**config.mk**
```make
export PLATFORM = ihp-sg13g2
export DESIGN_NAME = softmax_exp_stream
export DESIGN_NICKNAME = d
export VERILOG_FILES = /design/src/rtl/softmax_pkg.sv /design/src/rtl/exp2_frac_rom.sv /design/src/rtl/softmax_exp_stream.sv
export SDC_FILE = /design/constraint.sdc
export NUM_CORES = 1
export LEC_CHECK = 0
export BUFFER_PORTS_ARGS = -buffer_cell sg13g2_buf_4
export CORE_ASPECT_RATIO = 2
export CORE_MARGIN = 20
export CORE_UTILIZATION = 52
export CTS_CLUSTER_SIZE = 4
export DETAILED_ROUTE_END_ITERATION = 12
export GPL_TIMING_DRIVEN = 0
export HOLD_SLACK_MARGIN = 0.08
export PLACE_DENSITY_LB_ADDON = 0.12
export SYNTH_ARGS = -nofsm -noshare
export SYNTH_HDL_FRONTEND = slang
export SYNTH_SLANG_ARGS = --single-unit
```
**constraint.sdc**
```tcl
create_clock -name clk -period 9.5 [get_ports clk]
set_input_delay 0.475 -clock clk [delete_from_list [all_inputs] [get_ports clk]]
set_output_delay 0.475 -clock clk [all_outputs]
set_load 0.01 [all_outputs]
```
**src/rtl/softmax_pkg.sv**
```systemverilog
// Shared constants and helpers for the softmax exp datapath.
// LOG2E_Q is log2(e) in Q1.14; widths below are the stream defaults.
package softmax_pkg;

   localparam int LOG2E_Q     = 23637;
   localparam int LOG2E_FRAC  = 14;

   localparam int IN_W_DEF    = 16;
   localparam int IN_FRAC_DEF = 10;
   localparam int OUT_W_DEF   = 16;
   localparam int R_AW_DEF    = 7;

   function automatic int clog2(input int v);
      int r;
      int n;
      r = 0;
      n = v - 1;
      while (n > 0) begin
         r++;
         n = n >> 1;
      end
      return r;
   endfunction

endpackage

```
**src/rtl/exp2_frac_rom.sv**
```systemverilog
// Fractional power-of-two table: data = round(2^(addr/2^R_AW) * 2^(OUT_W-1)).
// The table is built at elaboration from the defining equation.
module exp2_frac_rom
   import softmax_pkg::*;
#(
   parameter int    R_AW    = R_AW_DEF,
   parameter int    OUT_W   = OUT_W_DEF,
   parameter string R_TABLE = "r_1.dat"
) (
   input  logic             clk,
   input  logic             en,
   input  logic [R_AW-1:0]  addr,
   output logic [OUT_W-1:0] data
);

   localparam int P = 40;

   function automatic logic [127:0] isqrt(input logic [127:0] v);
      logic [127:0] r;
      logic [127:0] b;
      logic [127:0] rem;
      r   = '0;
      rem = v;
      b   = 128'd1 << 126;
      while (b > rem) b = b >> 2;
      while (b != 0) begin
         if (rem >= r + b) begin
            rem = rem - (r + b);
            r   = (r >> 1) + b;
         end else begin
            r = r >> 1;
         end
         b = b >> 2;
      end
      return r;
   endfunction

   // Product of 2^(2^-m) factors, one per set address bit, in Q.40.
   function automatic logic [OUT_W-1:0] entry(input int idx);
      logic [127:0] v;
      logic [127:0] c;
      logic [127:0] res;
      v = 128'd1 << P;
      c = 128'd2 << P;
      for (int m = 1; m <= R_AW; m++) begin
         c = isqrt(c << P);
         if (((idx >> (R_AW - m)) & 1) == 1) v = (v * c) >> P;
      end
      res = ((v << (OUT_W - 1)) + (128'd1 << (P - 1))) >> P;
      return res[OUT_W-1:0];
   endfunction

   logic [OUT_W-1:0] w_rom [2**R_AW];

   generate
      for (genvar g = 0; g < 2**R_AW; g++) begin : g_ent
         localparam logic [OUT_W-1:0] C_VAL = entry(g);
         assign w_rom[g] = C_VAL;
      end
   endgenerate

   always_ff @(posedge clk) begin
      if (en) data <= w_rom[addr];
   end

endmodule

```
**src/rtl/softmax_exp_stream.sv**
```systemverilog
// Streaming exp(x) for max-subtracted logits: 2^(x*log2e) via a 2^f table and
// a right shift, plus a saturating per-vector sum for the downstream divider.
module softmax_exp_stream
   import softmax_pkg::*;
#(
   parameter int    IN_W    = IN_W_DEF,
   parameter int    IN_FRAC = IN_FRAC_DEF,
   parameter int    OUT_W   = OUT_W_DEF,
   parameter int    R_AW    = R_AW_DEF,
   parameter string R_TABLE = "r_1.dat",
   parameter int    VEC_MAX = 64,
   localparam int   SUM_W   = OUT_W + clog2(VEC_MAX + 1)
) (
   input  logic             clk,
   input  logic             rst,
   input  logic             in_valid,
   output logic             in_ready,
   input  logic [IN_W-1:0]  in_data,
   input  logic             in_last,
   output logic             out_valid,
   input  logic             out_ready,
   output logic [OUT_W-1:0] out_data,
   output logic             out_last,
   output logic             sum_valid,
   output logic [SUM_W-1:0] sum_data,
   output logic             sum_sat
);

   localparam int P_W = IN_W + 16;
   localparam int TF  = IN_FRAC + LOG2E_FRAC;
   localparam int I_W = P_W - TF;

   // Handshake: a beat moves when valid and ready are both high at a clock edge;
   // the whole pipe advances together whenever the output slot is free or draining.
   logic w_en;
   assign w_en     = !out_valid || out_ready;
   assign in_ready = w_en;

   // S1: clamp, scale by log2e, split into integer shift and table index
   logic signed [IN_W-1:0] w_x;
   logic signed [P_W-1:0]  w_t;
   logic signed [I_W-1:0]  w_int;
   logic        [I_W:0]    w_k_full;
   logic        [5:0]      w_k;
   logic        [R_AW-1:0] w_idx;
   logic                   w_z;

   assign w_x      = in_data[IN_W-1] ? $signed(in_data) : '0;
   assign w_t      = $signed({{16{w_x[IN_W-1]}}, w_x}) * $signed(P_W'(LOG2E_Q));
   assign w_int    = w_t[P_W-1:TF];
   assign w_k_full = -{w_int[I_W-1], w_int};
   assign w_k      = (w_k_full > (I_W+1)'(63)) ? 6'd63 : w_k_full[5:0];
   assign w_idx    = w_t[TF-1 -: R_AW];
   assign w_z      = (w_t == '0);

   logic            r_v1, r_z1, r_last1;
   logic [5:0]      r_k1;
   logic [R_AW-1:0] r_idx1;
   logic            r_v2, r_z2, r_last2;
   logic [5:0]      r_k2;
   logic [OUT_W-1:0] w_tab;

   exp2_frac_rom #(
      .R_AW    (R_AW),
      .OUT_W   (OUT_W),
      .R_TABLE (R_TABLE)
   ) u_rom (
      .clk  (clk),
      .en   (w_en),
      .addr (r_idx1),
      .data (w_tab)
   );

   // S3: scale the table value by 2^(1-k)
   logic [5:0]       w_km1;
   logic [OUT_W-1:0] w_exp;
   assign w_km1 = r_k2 - 6'd1;

   always_comb begin
      w_exp = '0;
      if (r_z2)                     w_exp = '1;
      else if (int'(w_km1) >= OUT_W) w_exp = '0;
      else                          w_exp = w_tab >> w_km1;
   end

   logic             r_v3, r_last3;
   logic [OUT_W-1:0] r_out;
   logic [SUM_W-1:0] r_acc, r_sum;
   logic             r_sat, r_sum_valid, r_sum_sat;

   logic             w_fire, w_ovf;
   logic [SUM_W:0]   w_acc_sum;
   logic [SUM_W-1:0] w_acc_sat;
   assign w_fire    = r_v3 && out_ready;
   assign w_acc_sum = {1'b0, r_acc} + (SUM_W+1)'(r_out);
   assign w_ovf     = w_acc_sum[SUM_W];
   assign w_acc_sat = w_ovf ? '1 : w_acc_sum[SUM_W-1:0];

   always_ff @(posedge clk) begin
      if (rst) begin
         r_v1 <= 1'b0; r_z1 <= 1'b0; r_last1 <= 1'b0; r_k1 <= '0; r_idx1 <= '0;
         r_v2 <= 1'b0; r_z2 <= 1'b0; r_last2 <= 1'b0; r_k2 <= '0;
         r_v3 <= 1'b0; r_last3 <= 1'b0; r_out <= '0;
         r_acc <= '0; r_sat <= 1'b0;
         r_sum <= '0; r_sum_valid <= 1'b0; r_sum_sat <= 1'b0;
      end else begin
         r_sum_valid <= 1'b0;
         if (w_en) begin
            r_v1 <= in_valid; r_z1 <= w_z; r_last1 <= in_last; r_k1 <= w_k; r_idx1 <= w_idx;
            r_v2 <= r_v1; r_z2 <= r_z1; r_last2 <= r_last1; r_k2 <= r_k1;
            r_v3 <= r_v2; r_last3 <= r_last2; r_out <= w_exp;
         end
         if (w_fire) begin
            if (r_last3) begin
               r_sum       <= w_acc_sat;
               r_sum_valid <= 1'b1;
               r_sum_sat   <= r_sat | w_ovf;
               r_acc       <= '0;
               r_sat       <= 1'b0;
            end else begin
               r_acc <= w_acc_sat;
               r_sat <= r_sat | w_ovf;
            end
         end
      end
   end

   assign out_valid = r_v3;
   assign out_data  = r_out;
   assign out_last  = r_last3;
   assign sum_valid = r_sum_valid;
   assign sum_data  = r_sum;
   assign sum_sat   = r_sum_sat;

endmodule

```
# Word-level counts from Yosys, hierarchy flattened
# Memories as Yosys holds them, arrays and structs flattened. A register that Yosys moved wholly into a read port is not among the register bits.
# Cells that the tools add are included.
[classes]
add_sub_neg = 3
n_mul = 1
order_cmp = 2
n_shift = 1
muxes = 8
bitwise_logic = 3
reduce_logical = 6
[op_table]
columns = ["cell", "n"]
rows = [
  ["$mux 16", 3],
  ["$mux 23", 2],
  ["$logic_not 32->1", 1],
  ["$mul 16x16->32 const B", 1],
  ["$add 23x16->24", 1],
  ["$shr 16x6->16", 1],
  ["$gt 9x6->1 const B", 1],
  ["$neg 9->9", 1],
  ["$not 7->8", 1],
  ["$ge 6x5->1 const B", 1],
  ["$mux 6", 1],
  ["$sub 6x1->6 const B", 1],
  ["$mux 1", 2],
  ["$reduce_and 2->1", 1],
  ["$reduce_or 2->1", 1],
  ["$logic_and 1x1->1", 1],
  ["$logic_not 1->1", 1],
  ["$logic_or 1x1->1", 1],
  ["$not 1->1", 1],
  ["$or 1x1->1", 1],
]
[word_totals]
register_bits = 92
mem_bits_ro = 2048
output_inout_bits = 44
memories = 1
[mem_list]
columns = ["name", "words", "word_bits", "rd", "rd_ports_with_merged_regs", "wr", "line", "rtl"]
rows = [
  ["(name not given)", 128, 16, 1, 1, 0, "exp2_frac_rom.sv:63", "if (en) data <= w_rom[addr];"],
]

# Depth between registers and ports, before layout
# Gate-level depths: netlist (run 1).
[depth]
depth_word = 5
mapped_depth = 26
ltp_nobuf = 18

# Cells and area by module
# A second synthesis (run 1) with hierarchy kept.
[hier_totals]
hier_cells = 2266
area_unflattened_um2 = 27334.7
[modules_own_cells]
columns = ["module", "instances", "cells_each", "area_per_inst_um2"]
rows = [
  ["softmax_exp_stream", 1, 1777, 21522.6],
  ["exp2_frac_rom", 1, 489, 5812.1],
]

# Worst setup path after synthesis (run 1)
# Ideal clock, no wire load.
[synth_path]
path_kind = "input to register"
start = "input port in_data[8]"
end = "register r_k1[4]"
setup_ps = 125
arrival_ps = 3228
slack_ps = 6148
cell_stages = 20
path_buffers = 2
path_cell_list = "buf_2 -> buf_8 -> and2_1 -> a221oi_1 -> nand2_1 -> xor2_1 -> xnor2_1 -> mux2_1 -> a221oi_1 -> xnor2_1 -> xnor2_1 -> nand3_1 -> nor4_2 -> a221oi_1 -> nand2_2 -> xor2_1 -> nor4_2 -> xor2_1 -> nand2_2 -> a21oi_2"
[synth_between]
elab_chain_cells = 5
[synth_lines]
columns = ["element", "line", "rtl"]
rows = [
  ["start: declaration", "softmax_exp_stream.sv:18", "input logic [IN_W-1:0] in_data,"],
  ["$mux 16 *", "softmax_exp_stream.sv:48", "assign w_x = in_data[IN_W-1] ? $signed(in_data) : '0;"],
  ["$mul 16x16->32 *", "softmax_exp_stream.sv:49", "assign w_t = $signed({{16{w_x[IN_W-1]}}, w_x}) * $signed(P_W'(LOG2E_Q));"],
  ["$neg 9->9 *", "softmax_exp_stream.sv:51", "assign w_k_full = -{w_int[I_W-1], w_int};"],
  ["$gt 9x6->1", "softmax_exp_stream.sv:52", "assign w_k = (w_k_full > (I_W+1)'(63)) ? 6'd63 : w_k_full[5:0];"],
  ["$mux 6 *", "softmax_exp_stream.sv:52", ""],
  ["end signal: assignment", "softmax_exp_stream.sv:109", "r_v1 <= in_valid; r_z1 <= w_z; r_last1 <= in_last; r_k1 <= w_k; r_idx1 <= w_idx;"],
  ["end: declaration", "softmax_exp_stream.sv:57", "logic [5:0] r_k1;"],
]
# Mark *: on every way between the ends. The rest lies on a longest branch, timed or not.
# A chain may end at the register's enable or synchronous reset.

# Final worst setup path (run 1)
[layout_path]
start = "input port in_data[15]"
end = "register r_k1[4]"
# The elaborated chain is that of the path after synthesis.

==> results of run 1 <==
final timing paths:
path / start / to / slack, ns / cells past startpoint
max: in_data[15] / r_k1[4] / 3.81 / 29
min: sum_data[3] / sum_data[3] / 0.29 / 2
max reg2reg: out_data[0] / sum_data[7] / 6.21 / 24
min reg2reg: sum_data[3] / sum_data[3] / 0.29 / 2
final cells by class:
type | count | area share (%)
inverters | 66 | 1.17
multi-input cells | 1903 | 62.5
clock buffers | 17 | 2.48
flip-flops and latches | 107 | 16.9
repair buffers | 201 | 5.87
tie cells | 107 | 2.50
clock inverters | 5 | 0.0877
plain buffers | 304 | 8.48
kinds of logic (layout without fill, tap and decap cells):
logic type      Yosys count  in the layout  share of synthesized area (%)
simple gates            949            949                           29.6
compound gates          689            689                           25.1
buf+inv                 370            593                           10.8
xor+xnor                205            205                           10.8
flops                   107            107                           19.0
mux                      60             60                           4.73
other cells               1            107                         0.0262
registers in the layout (all words and copies together) (netlist names), 6 cells and up:
register and count:
u_rom.data 15, r_k1 6, r_k2 6, r_acc 23
r_idx1 7, out_data 16, sum_data 23
power by group:
group | internal [W] | total [W] | switching, W
Combinational | 0.000609 | 0.00166 | 0.00105
Clock | 0.000260 | 0.000401 | 0.000140
Sequential | 0.000709 | 0.000728 | 0.0000197
layer usage:
metal   wire length, um  vias to the layer above
Metal5              555                        -
Metal4            21700                      174
Metal3            24100                     1626
Metal2            41100                     8615
Metal1                -                     8808
per-stage QoR:
stage          instances  cell area [sq um]
3_3_place_gp        2537              29100
4_1_cts             2710              31000
6_report            2710              31000
5_1_grt             2710              31000
3_5_place_dp        2688              30200
2_1_floorplan       2487              28400
cell usage in the layout (no fill, tap or decap):
cell type / count
sg13g2_a21o_1: 62
sg13g2_a21oi_1: 230
sg13g2_a21oi_2: 1
sg13g2_a221oi_1: 61
sg13g2_a22oi_1: 66
sg13g2_and2_1: 62
sg13g2_and3_1: 23
sg13g2_and4_1: 12
sg13g2_buf_1: 385
sg13g2_buf_16: 18
sg13g2_buf_2: 39
sg13g2_buf_4: 69
sg13g2_buf_8: 11
sg13g2_dfrbpq_1: 107
sg13g2_inv_1: 68
sg13g2_inv_2: 3
sg13g2_mux2_1: 49
sg13g2_mux4_1: 11
sg13g2_nand2_1: 271
sg13g2_nand2_2: 4
sg13g2_nand2b_1: 43
sg13g2_nand2b_2: 1
sg13g2_nand3_1: 71
sg13g2_nand3b_1: 12
sg13g2_nand4_1: 23
sg13g2_nor2_1: 217
sg13g2_nor2_2: 2
sg13g2_nor2b_1: 45
sg13g2_nor3_1: 69
sg13g2_nor4_1: 22
sg13g2_nor4_2: 5
sg13g2_o21ai_1: 269
sg13g2_or2_1: 39
sg13g2_or3_1: 23
sg13g2_or4_1: 5
sg13g2_tiehi: 107
sg13g2_xnor2_1: 132
sg13g2_xor2_1: 73
worst max-delay path, delay by kind of cell:
kind	cells	cell delay (ns)
buf+inv	18	3.55
compound gates	5	0.80
simple gates	4	0.58
xor+xnor	2	0.35
==> results_tabular.tex, run 1 <==
\begin{tabular}{lr}
\hline
Metric & Value \\
\hline
\multicolumn{2}{l}{\textbf{Status}} \\
Result of the run & finished with violations \\
Violated checks & max-fanout violations \\
\multicolumn{2}{l}{\textbf{Setup path}} \\
Worst Setup End Kind & flip-flop \\
Worst Path Required & $\sim$9.6 ns \\
Class of the most critical setup path & primary input to flip-flop \\
Worst path max stage delay & about 0.33 ns \\
Setup crit start kind & primary input \\
Most Frequent Cell on Critical Path & sg13g2\_buf\_1 \\
Data arrival time of the critical path & between 5 and 6 ns \\
Crit path max fanout & 8 \\
CP max stage cell & sg13g2\_a221oi\_1 \\
\multicolumn{2}{l}{\textbf{Timing}} \\
Setup skew after layout & between 0.01 and 0.015 ns \\
Max\_slew headroom & approximately four fifths \\
Number of endpoints with negative hold slack in the final report & 0 \\
Fin crit period & around 5.7 ns \\
Achievable clock frequency & 176 MHz \\
Final cycle utilization of the critical path & around three fifths \\
Worst hold slack across all endpoints & 0.288 ns \\
Total negative slack & 0 ns \\
Final setup viols & 0 \\
Post-route worst setup slack & 3.81 ns \\
Pins over their fanout limit & 1 \\
Unrepaired setup endpoints after global routing & false \\
Total count of max-transition violations in the final report & 0 \\
Worst-margin pin slew & roughly 0.50 ns \\
\multicolumn{2}{l}{\textbf{Global route}} \\
Number of antenna violations at the first check in global routing & 0 \\
GR Layer Usage Metal4 & $\sim$10\% \\
Overflow after GRT & 0 \\
Wire length of the first global-routing pass & $\sim$130 mm \\
GRT Util Overall & 15.2\% \\
Metal2 track utilization from global routing & between 40\% and 50\% \\
Most used routing layer in global routing & Metal2 \\
Fraction of Metal3 tracks used by global routing & between 10 and 15\% \\
Pin count of the biggest net entering global routing & 17 \\
Number of global-route vias before repair & $\sim$17000 \\
\multicolumn{2}{l}{\textbf{CTS}} \\
Clock slew seen by the registers of the worst setup and hold paths & roughly 0.03 ns \\
Max H-tree Level & 4 \\
Number of gates resized after CTS & 0 \\
Maximum clock path buffer count & 2 \\
Clock sink count & roughly 110 \\
Clock latency reported for the late side of the worst-skew pair & about 0.23 ns \\
Number of clock buffers inserted by TritonCTS & 17 \\
Quantity of hold-fixing buffers added after cts & 0 \\
Clock tree from TritonCTS & done \\
Root buffer cell & sg13g2\_buf\_16 \\
Setup Buffers After CTS & 0 \\
\multicolumn{2}{l}{\textbf{Synthesis}} \\
Synth Register Bits & about 110 \\
Top flip-flop cell by instance count after synthesis & sg13g2\_dfrbpq\_1 \\
Synth top area cells & sg13g2\_dfrbpq\_1, sg13g2\_o21ai\_1, sg13g2\_a21oi\_1 \\
Mean post-synth cell area & $\sim$12 sq um \\
Leading post-synthesis cells by instance count & sg13g2\_nand2\_1, sg13g2\_o21ai\_1, sg13g2\_buf\_1, sg13g2\_a21oi\_1, sg13g2\_nor2\_1 \\
Post-synthesis instance total & 2381 \\
Count of distinct cell types in the synthesized netlist & 38 \\
Post-Syn Area & between 20000 and 30000 sq um \\
Dominant cell type by area after synthesis & sg13g2\_dfrbpq\_1 \\
Top-count cell post-synth & sg13g2\_nand2\_1 \\
Number of warnings issued by yosys & 1 \\
Area share of the leading cell type in the synthesized netlist & 19.0\% \\
Part of the Yosys area used for sequential elements & between 10\% and 20\% \\
\multicolumn{2}{l}{\textbf{Pwr}} \\
Standby leakage power & 1460 nW \\
Power density cells & approximately 90 nW/um\^{}2 \\
Final Total Pwr & roughly 0.0028 W \\
Worst IR drop on VDD & slightly above 6 mV \\
\multicolumn{2}{l}{\textbf{Die}} \\
Taps Inserted & 0 \\
Number of I/O pins & 65 \\
Die X-Extent & between 200 and 250 um \\
Die footprint & between 70000 and 80000 sq um \\
Die Y & between 300 and 400 um \\
Floorplan core area & around 52000 sq um \\
Starting Density & 52.9\% \\
Placement row count & 85 \\
\multicolumn{2}{l}{\textbf{Finish}} \\
Sequential standard cell area & about 5200 sq um \\
NumNets Final & between 2000 and 3000 \\
Number of fill cells & between 3000 and 4000 \\
Area taken by multi-input logic gates & between 15000 and 20000 sq um \\
Share of final-layout standard cells stronger than drive strength 1 & 5.65\% \\
Antenna cells & 0 \\
Layout Area Growth over Synthesis & 12.3\% \\
Fin util & between 50\% and 60\% \\
\multicolumn{2}{l}{\textbf{Placement}} \\
Pre-CTS setup slack & 3.71 ns \\
Last weighted congestion value of the routability-driven placer & roughly 0.6 \\
Number of port buffers & 50 \\
Estimated wirelength of the detail-placed design & between 70 and 80 mm \\
\multicolumn{2}{l}{\textbf{Routing}} \\
Total length of routed wires & slightly below 90 mm \\
Number of routed nets with antenna violations & 0 \\
DRC violation total after the first TritonRoute iteration & 2135 \\
Count of vias placed by the detailed router & 19200 \\
Number of vias per cell & a little over 7 \\
DR DRC count & 0 \\
Avg WL per Cell & about 32 um \\
Router iterations before antenna repair & 10 \\
\multicolumn{2}{l}{\textbf{Flow run}} \\
Max-cap violations & 0 \\
\multicolumn{2}{l}{\textbf{Hold path}} \\
Type of the most critical hold path & flip-flop to flip-flop \\
\hline
\end{tabular}
(Power assumes the default switching activity.)
==> run 2, diff against run 1 <==
- clock period: 9.5 -> 4.55 ns (I/O delays scaled with it)
==> results_tabular.tex, run 2 (same netlist as run 1, synthesis figures left out) <==
\begin{tabular}{lr}
\hline
Metric & Value \\
\hline
\multicolumn{2}{l}{\textbf{Timing}} \\
Total negative slack & 0 ns \\
Achievable clock frequency & $\sim$230 MHz \\
Number of endpoints with negative hold slack in the final report & 0 \\
Total count of max-transition violations in the final report & 0 \\
Fin crit period & roughly 4.4 ns \\
Post-route worst setup slack & 0.141 ns \\
Worst-margin pin slew & between 0.4 and 0.5 ns \\
Pins over their fanout limit & 1 \\
Final setup viols & 0 \\
Max\_slew headroom & 81.1\% \\
Final cycle utilization of the critical path & 96.9\% \\
Setup skew after layout & 0.0141 ns \\
\multicolumn{2}{l}{\textbf{Global route}} \\
GR Layer Usage Metal4 & roughly a tenth \\
Pin count of the biggest net entering global routing & 17 \\
Metal2 track utilization from global routing & roughly 42\% \\
Number of global-route vias before repair & between 15000 and 20000 \\
Most used routing layer in global routing & Metal2 \\
Fraction of Metal3 tracks used by global routing & approximately 14\% \\
Wire length of the first global-routing pass & between 100 and 150 mm \\
Number of antenna violations at the first check in global routing & 0 \\
Overflow after GRT & 0 \\
GRT Util Overall & 15.2\% \\
\multicolumn{2}{l}{\textbf{Routing}} \\
DRC violation total after the first TritonRoute iteration & 2064 \\
DR DRC count & 0 \\
Number of vias per cell & 7.02 \\
Count of vias placed by the detailed router & approximately 19000 \\
Number of routed nets with antenna violations & 0 \\
Router iterations before antenna repair & 6 \\
Total length of routed wires & 87.8 mm \\
Avg WL per Cell & between 30 and 40 um \\
\multicolumn{2}{l}{\textbf{Setup path}} \\
Worst setup path endpoint & r\_idx1[6] \\
Worst Path Required & approximately 4.6 ns \\
Number of buffers and inverters on the critical path & 30 \\
Register-to-Register Setup Slack & between 1 and 1.5 ns \\
Worst Setup End Kind & flip-flop \\
Worst reg-to-reg path cell count & 24 \\
Critical path depth & 38 \\
Worst path max stage delay & approximately 0.21 ns \\
Setup crit start kind & primary input \\
Startpoint of the worst-slack reg-to-reg timing path & out\_data[0] \\
CP max stage cell & sg13g2\_xor2\_1 \\
Class of the most critical setup path & primary input to flip-flop \\
Crit path max fanout & 8 \\
Data arrival time of the critical path & roughly 4.5 ns \\
End of the worst register-to-register path & sum\_data[7] \\
CP delay by family, top & buffers and inverters \\
Worst setup path startpoint & in\_data[15] \\
Most Frequent Cell on Critical Path & sg13g2\_buf\_1 \\
\multicolumn{2}{l}{\textbf{Finish}} \\
Number of fill cells & 3036 \\
Area taken by multi-input logic gates & between 15000 and 20000 sq um \\
NumNets Final & between 2000 and 3000 \\
Sequential standard cell area & between 5000 and 6000 sq um \\
Commonest cells after routing, fill and taps aside & sg13g2\_buf\_1, sg13g2\_nand2\_1, sg13g2\_o21ai\_1, sg13g2\_a21oi\_1, sg13g2\_nor2\_1 \\
Most common library cell in the layout ignoring fill and taps & sg13g2\_buf\_1 \\
Non-Filler Cell Area, Final & between 30000 and 40000 sq um \\
Share of final-layout standard cells stronger than drive strength 1 & 6.46\% \\
Layout Area Growth over Synthesis & 13.3\% \\
Antenna cells & 0 \\
\multicolumn{2}{l}{\textbf{Pwr}} \\
Standby leakage power & 1440 nW \\
Final Total Pwr & 0.00594 W \\
Worst IR drop on VDD & around 13 mV \\
Power density cells & between 150 and 200 nW/um\^{}2 \\
\multicolumn{2}{l}{\textbf{CTS}} \\
Clock latency reported for the late side of the worst-skew pair & between 0.2 and 0.25 ns \\
Maximum clock path buffer count & 2 \\
Clock slew seen by the registers of the worst setup and hold paths & $\sim$0.030 ns \\
Root buffer cell & sg13g2\_buf\_16 \\
Clock sink count & roughly 110 \\
Number of clock buffers inserted by TritonCTS & 17 \\
Max H-tree Level & 4 \\
Quantity of hold-fixing buffers added after cts & 0 \\
Clock tree from TritonCTS & done \\
\multicolumn{2}{l}{\textbf{Die}} \\
Die footprint & 74300 sq um \\
Placement row count & 85 \\
Die Y & between 300 and 400 um \\
Taps Inserted & 0 \\
Number of I/O pins & 65 \\
Die X-Extent & just over 200 um \\
Floorplan core area & roughly 52000 sq um \\
Starting Density & between 50\% and 60\% \\
\multicolumn{2}{l}{\textbf{Hold path}} \\
Type of the most critical hold path & primary input to flip-flop \\
Hold Crit Start & in\_valid \\
Number of cells on the worst hold path & 3 \\
\multicolumn{2}{l}{\textbf{Status}} \\
Violated checks & max-fanout violations \\
Result of the run & finished with violations \\
\multicolumn{2}{l}{\textbf{Placement}} \\
Post-Place Cell Area & 30200 sq um \\
Pre-CTS setup slack & -0.989 ns \\
Last weighted congestion value of the routability-driven placer & 0.607 \\
Number of port buffers & 50 \\
Estimated wirelength of the detail-placed design & 74.7 mm \\
\multicolumn{2}{l}{\textbf{Flow run}} \\
Max-cap violations & 0 \\
\hline
\end{tabular}
-- run 2: through the flow --
stage / hold WS (ns) / instances / utilization, %
floorplan: 0.261 / 2487 / -
global placement: 0.275 / 2537 / 55.7
detailed placement: 0.279 / 2688 / 57.8
CTS: 0.158 / 2718 / 59.6
global route: 0.154 / 2742 / 59.9
finish: 0.197 / 2742 / 59.9
-- run 2: worst min-delay path by stage --
stage                          endpoint  slack, ns
after floorplan           u_rom.data[0]       0.26
after global placement      sum_data[3]       0.28
after detailed placement    sum_data[3]       0.28
after CTS                          r_v1       0.16
after global routing               r_v1       0.15
final                              r_v1       0.20
-- run 2: power by group --
part	total [W]	internal, W	switching [W]
Clock	0.000837	0.000543	0.000293
Sequential	0.00152	0.00148	0.0000405
Combinational	0.00358	0.00134	0.00224
-- run 2: metal layers --
metal | share of wire (%) | wire (um)
Metal5 | 0.63 | 556
Metal2 | 47 | 41300
Metal3 | 27 | 24000
Metal4 | 25 | 21900
-- run 2: layout make-up --
class / instances / area share [%]
buffer: 304 / 8.41
clock buffer: 17 / 2.46
clock inverter: 5 / 0.0868
inverter: 66 / 1.16
multi-input combinational: 1903 / 62.0
sequential: 107 / 16.7
tie: 107 / 2.48
timing repair buffer: 233 / 6.70
-- run 2: what timing repair did --
| action | CTS | global route |
|---|---|---|
| endpoints found under the setup margin | 12 | 8 |
| pin swaps | 4 | 5 |
| resized for setup | 13 | 7 |
| setup buffers | 8 | 24 |
-- run 2: tightest hold or removal path, cell delays in order --
cell	delay, ns
sg13g2_buf_4	0.06
sg13g2_nand2_1	0.03
sg13g2_a21oi_1	0.06
==> run 3, diff against run 2 <==
- clock period: 4.55 -> 3.65 ns (I/O delays scaled with it)
==> results_tabular.tex, run 3 (same netlist as run 1, synthesis figures left out) <==
\begin{tabular}{lr}
\hline
Metric & Value \\
\hline
\multicolumn{2}{l}{\textbf{Setup path}} \\
Startpoint of the worst-slack reg-to-reg timing path & out\_data[0] \\
Most Frequent Cell on Critical Path & sg13g2\_xnor2\_1 \\
CP delay by family, top & XOR/XNOR gates \\
Worst reg-to-reg path cell count & 24 \\
End of the worst register-to-register path & sum\_data[7] \\
Number of buffers and inverters on the critical path & 6 \\
Critical path depth & 23 \\
Crit path max fanout & 8 \\
Class of the most critical setup path & primary input to flip-flop \\
Data arrival time of the critical path & about 3.6 ns \\
Worst Path Required & about 3.7 ns \\
CP max stage cell & sg13g2\_xnor2\_1 \\
Worst setup path startpoint & in\_data[2] \\
Worst setup path endpoint & r\_k1[4] \\
Register-to-Register Setup Slack & 0.39 ns \\
Ordered cell list for the critical path & buf\_2, buf\_2, buf\_1, xnor2\_1, xnor2\_1, xnor2\_1, xnor2\_1, mux2\_1, buf\_2, xnor2\_1, xnor2\_1, xor2\_1, buf\_1, buf\_1, nor4\_2, a22oi\_1, o21ai\_1, a22oi\_1, xnor2\_1, nor4\_2, xor2\_1, nand2\_2, a21oi\_2 \\
Worst Setup End Kind & flip-flop \\
Setup crit start kind & primary input \\
Worst path max stage delay & 0.30 ns \\
\multicolumn{2}{l}{\textbf{Timing}} \\
Pins over their fanout limit & 1 \\
Setup skew after layout & roughly 0.013 ns \\
Achievable clock frequency & 281 MHz \\
Number of endpoints with negative hold slack in the final report & 0 \\
Total count of max-transition violations in the final report & 0 \\
Worst-margin pin slew & 0.491 ns \\
Final cycle utilization of the critical path & 97.4\% \\
Total negative slack & 0 ns \\
Fin crit period & between 3 and 4 ns \\
Final setup viols & 0 \\
Max\_slew headroom & between 80\% and 90\% \\
\multicolumn{2}{l}{\textbf{Pwr}} \\
Worst IR drop on VDD & 15.2 mV \\
Final Total Pwr & $\sim$0.0075 W \\
Power density cells & roughly 230 nW/um\^{}2 \\
Standby leakage power & 1400 nW \\
\multicolumn{2}{l}{\textbf{Placement}} \\
Number of port buffers & 50 \\
Last weighted congestion value of the routability-driven placer & slightly above 0.6 \\
Estimated wirelength of the detail-placed design & between 70 and 80 mm \\
\multicolumn{2}{l}{\textbf{Die}} \\
Die Y & 366 um \\
Floorplan core area & approximately 52000 sq um \\
Die footprint & around 74000 sq um \\
Number of I/O pins & 65 \\
Taps Inserted & 0 \\
Die X-Extent & slightly above 200 um \\
Starting Density & a little over half \\
Placement row count & 85 \\
\multicolumn{2}{l}{\textbf{Status}} \\
Violated checks & max-fanout violations \\
Result of the run & finished with violations \\
\multicolumn{2}{l}{\textbf{Global route}} \\
GRT Util Overall & between 15 and 20\% \\
Number of global-route vias before repair & between 15000 and 20000 \\
Wire length of the first global-routing pass & 127 mm \\
Number of antenna violations at the first check in global routing & 0 \\
Overflow after GRT & 0 \\
Pin count of the biggest net entering global routing & 17 \\
\multicolumn{2}{l}{\textbf{Finish}} \\
Most common library cell in the layout ignoring fill and taps & sg13g2\_buf\_1 \\
Commonest cells after routing, fill and taps aside & sg13g2\_buf\_1, sg13g2\_o21ai\_1, sg13g2\_nand2\_1, sg13g2\_a21oi\_1, sg13g2\_nor2\_1 \\
Layout Area Growth over Synthesis & 17.0\% \\
NumNets Final & roughly 2800 \\
Share of final-layout standard cells stronger than drive strength 1 & under 10\% \\
Number of fill cells & 2961 \\
Antenna cells & 0 \\
\multicolumn{2}{l}{\textbf{Flow run}} \\
Max-cap violations & 0 \\
\multicolumn{2}{l}{\textbf{CTS}} \\
Clock sink count & approximately 110 \\
Maximum clock path buffer count & 2 \\
Quantity of hold-fixing buffers added after cts & 0 \\
Number of clock buffers inserted by TritonCTS & 17 \\
Root buffer cell & sg13g2\_buf\_16 \\
Max H-tree Level & 4 \\
Clock latency reported for the late side of the worst-skew pair & approximately 0.23 ns \\
Clock slew seen by the registers of the worst setup and hold paths & $\sim$0.030 ns \\
Clock tree from TritonCTS & done \\
\multicolumn{2}{l}{\textbf{Routing}} \\
Count of vias placed by the detailed router & between 15000 and 20000 \\
DRC violation total after the first TritonRoute iteration & 2000 \\
Number of routed nets with antenna violations & 0 \\
Total length of routed wires & about 90 mm \\
Number of vias per cell & about 7 \\
DR DRC count & 0 \\
Avg WL per Cell & between 30 and 40 um \\
Router iterations before antenna repair & 8 \\
\multicolumn{2}{l}{\textbf{Hold path}} \\
Type of the most critical hold path & primary input to flip-flop \\
\hline
\end{tabular}
[run 3: how the worst min path moves through the flow]
| stage | start | end | slack (ns) | depth (start not counted) |
|---|---|---|---|---|
| 2_1_floorplan | u_rom.data[0] | u_rom.data[0] | 0.26 | 2 |
| 5_1_grt | in_valid | r_v1 | 0.11 | 3 |
| 6_report | in_valid | r_v1 | 0.15 | 3 |
| 4_1_cts | in_valid | r_v1 | 0.11 | 3 |
| 3_5_place_dp | sum_data[3] | sum_data[3] | 0.28 | 2 |
| 3_3_place_gp | sum_data[3] | sum_data[3] | 0.28 | 2 |
[run 3: per-stage QoR]
stage / hold slack [ns] / instance area [sq um] / std cells / utilization [%] / setup slack, ns
2_1_floorplan: 0.261 / 28400 / 2487 / - / 0.590
3_3_place_gp: 0.275 / 29100 / 2537 / 55.7 / -0.465
3_5_place_dp: 0.279 / 30200 / 2688 / 57.8 / -1.84
4_1_cts: 0.113 / 31600 / 2747 / 60.5 / 0.00151
5_1_grt: 0.109 / 32300 / 2797 / 61.9 / -0.0503
6_report: 0.154 / 32300 / 2797 / 61.9 / 0.0938
[run 3: area by class of cell]
class / instances / area, sq um / area share (%)
buffer: 300 / 2680 / 8.27
clock buffer: 17 / 771 / 2.38
clock inverter: 5 / 27.2 / 0.0842
inverter: 66 / 370 / 1.14
multi-input combinational: 1903 / 19600 / 60.5
sequential: 107 / 5240 / 16.2
tie: 107 / 777 / 2.40
timing repair buffer: 292 / 2900 / 8.98
[run 3: routing by layer]
metal	share of wire, %	wire, um	track usage (%)
Metal2	47	42000	41.8
Metal3	27	24300	14.1
Metal4	25	21900	10.1
Metal5	0.70	626	0
[run 3: tightest hold or removal path, cell delays in order]
cell and delay (ns):
sg13g2_buf_4 0.06, sg13g2_nand2_1 0.03, sg13g2_a21oi_1 0.06
[run 3: repair_timing]
action	in CTS	in global routing
pin swaps	31	56
resized for setup	74	68
gates cloned	0	0
setup buffers	37	54
endpoints found under the setup margin	13	9
[run 3: report_power, final]
group | total, W | switching, W | internal [W]
clock network | 0.00104 | 0.000365 | 0.000676
registers | 0.00190 | 0.0000508 | 0.00184
logic | 0.00456 | 0.00282 | 0.00173
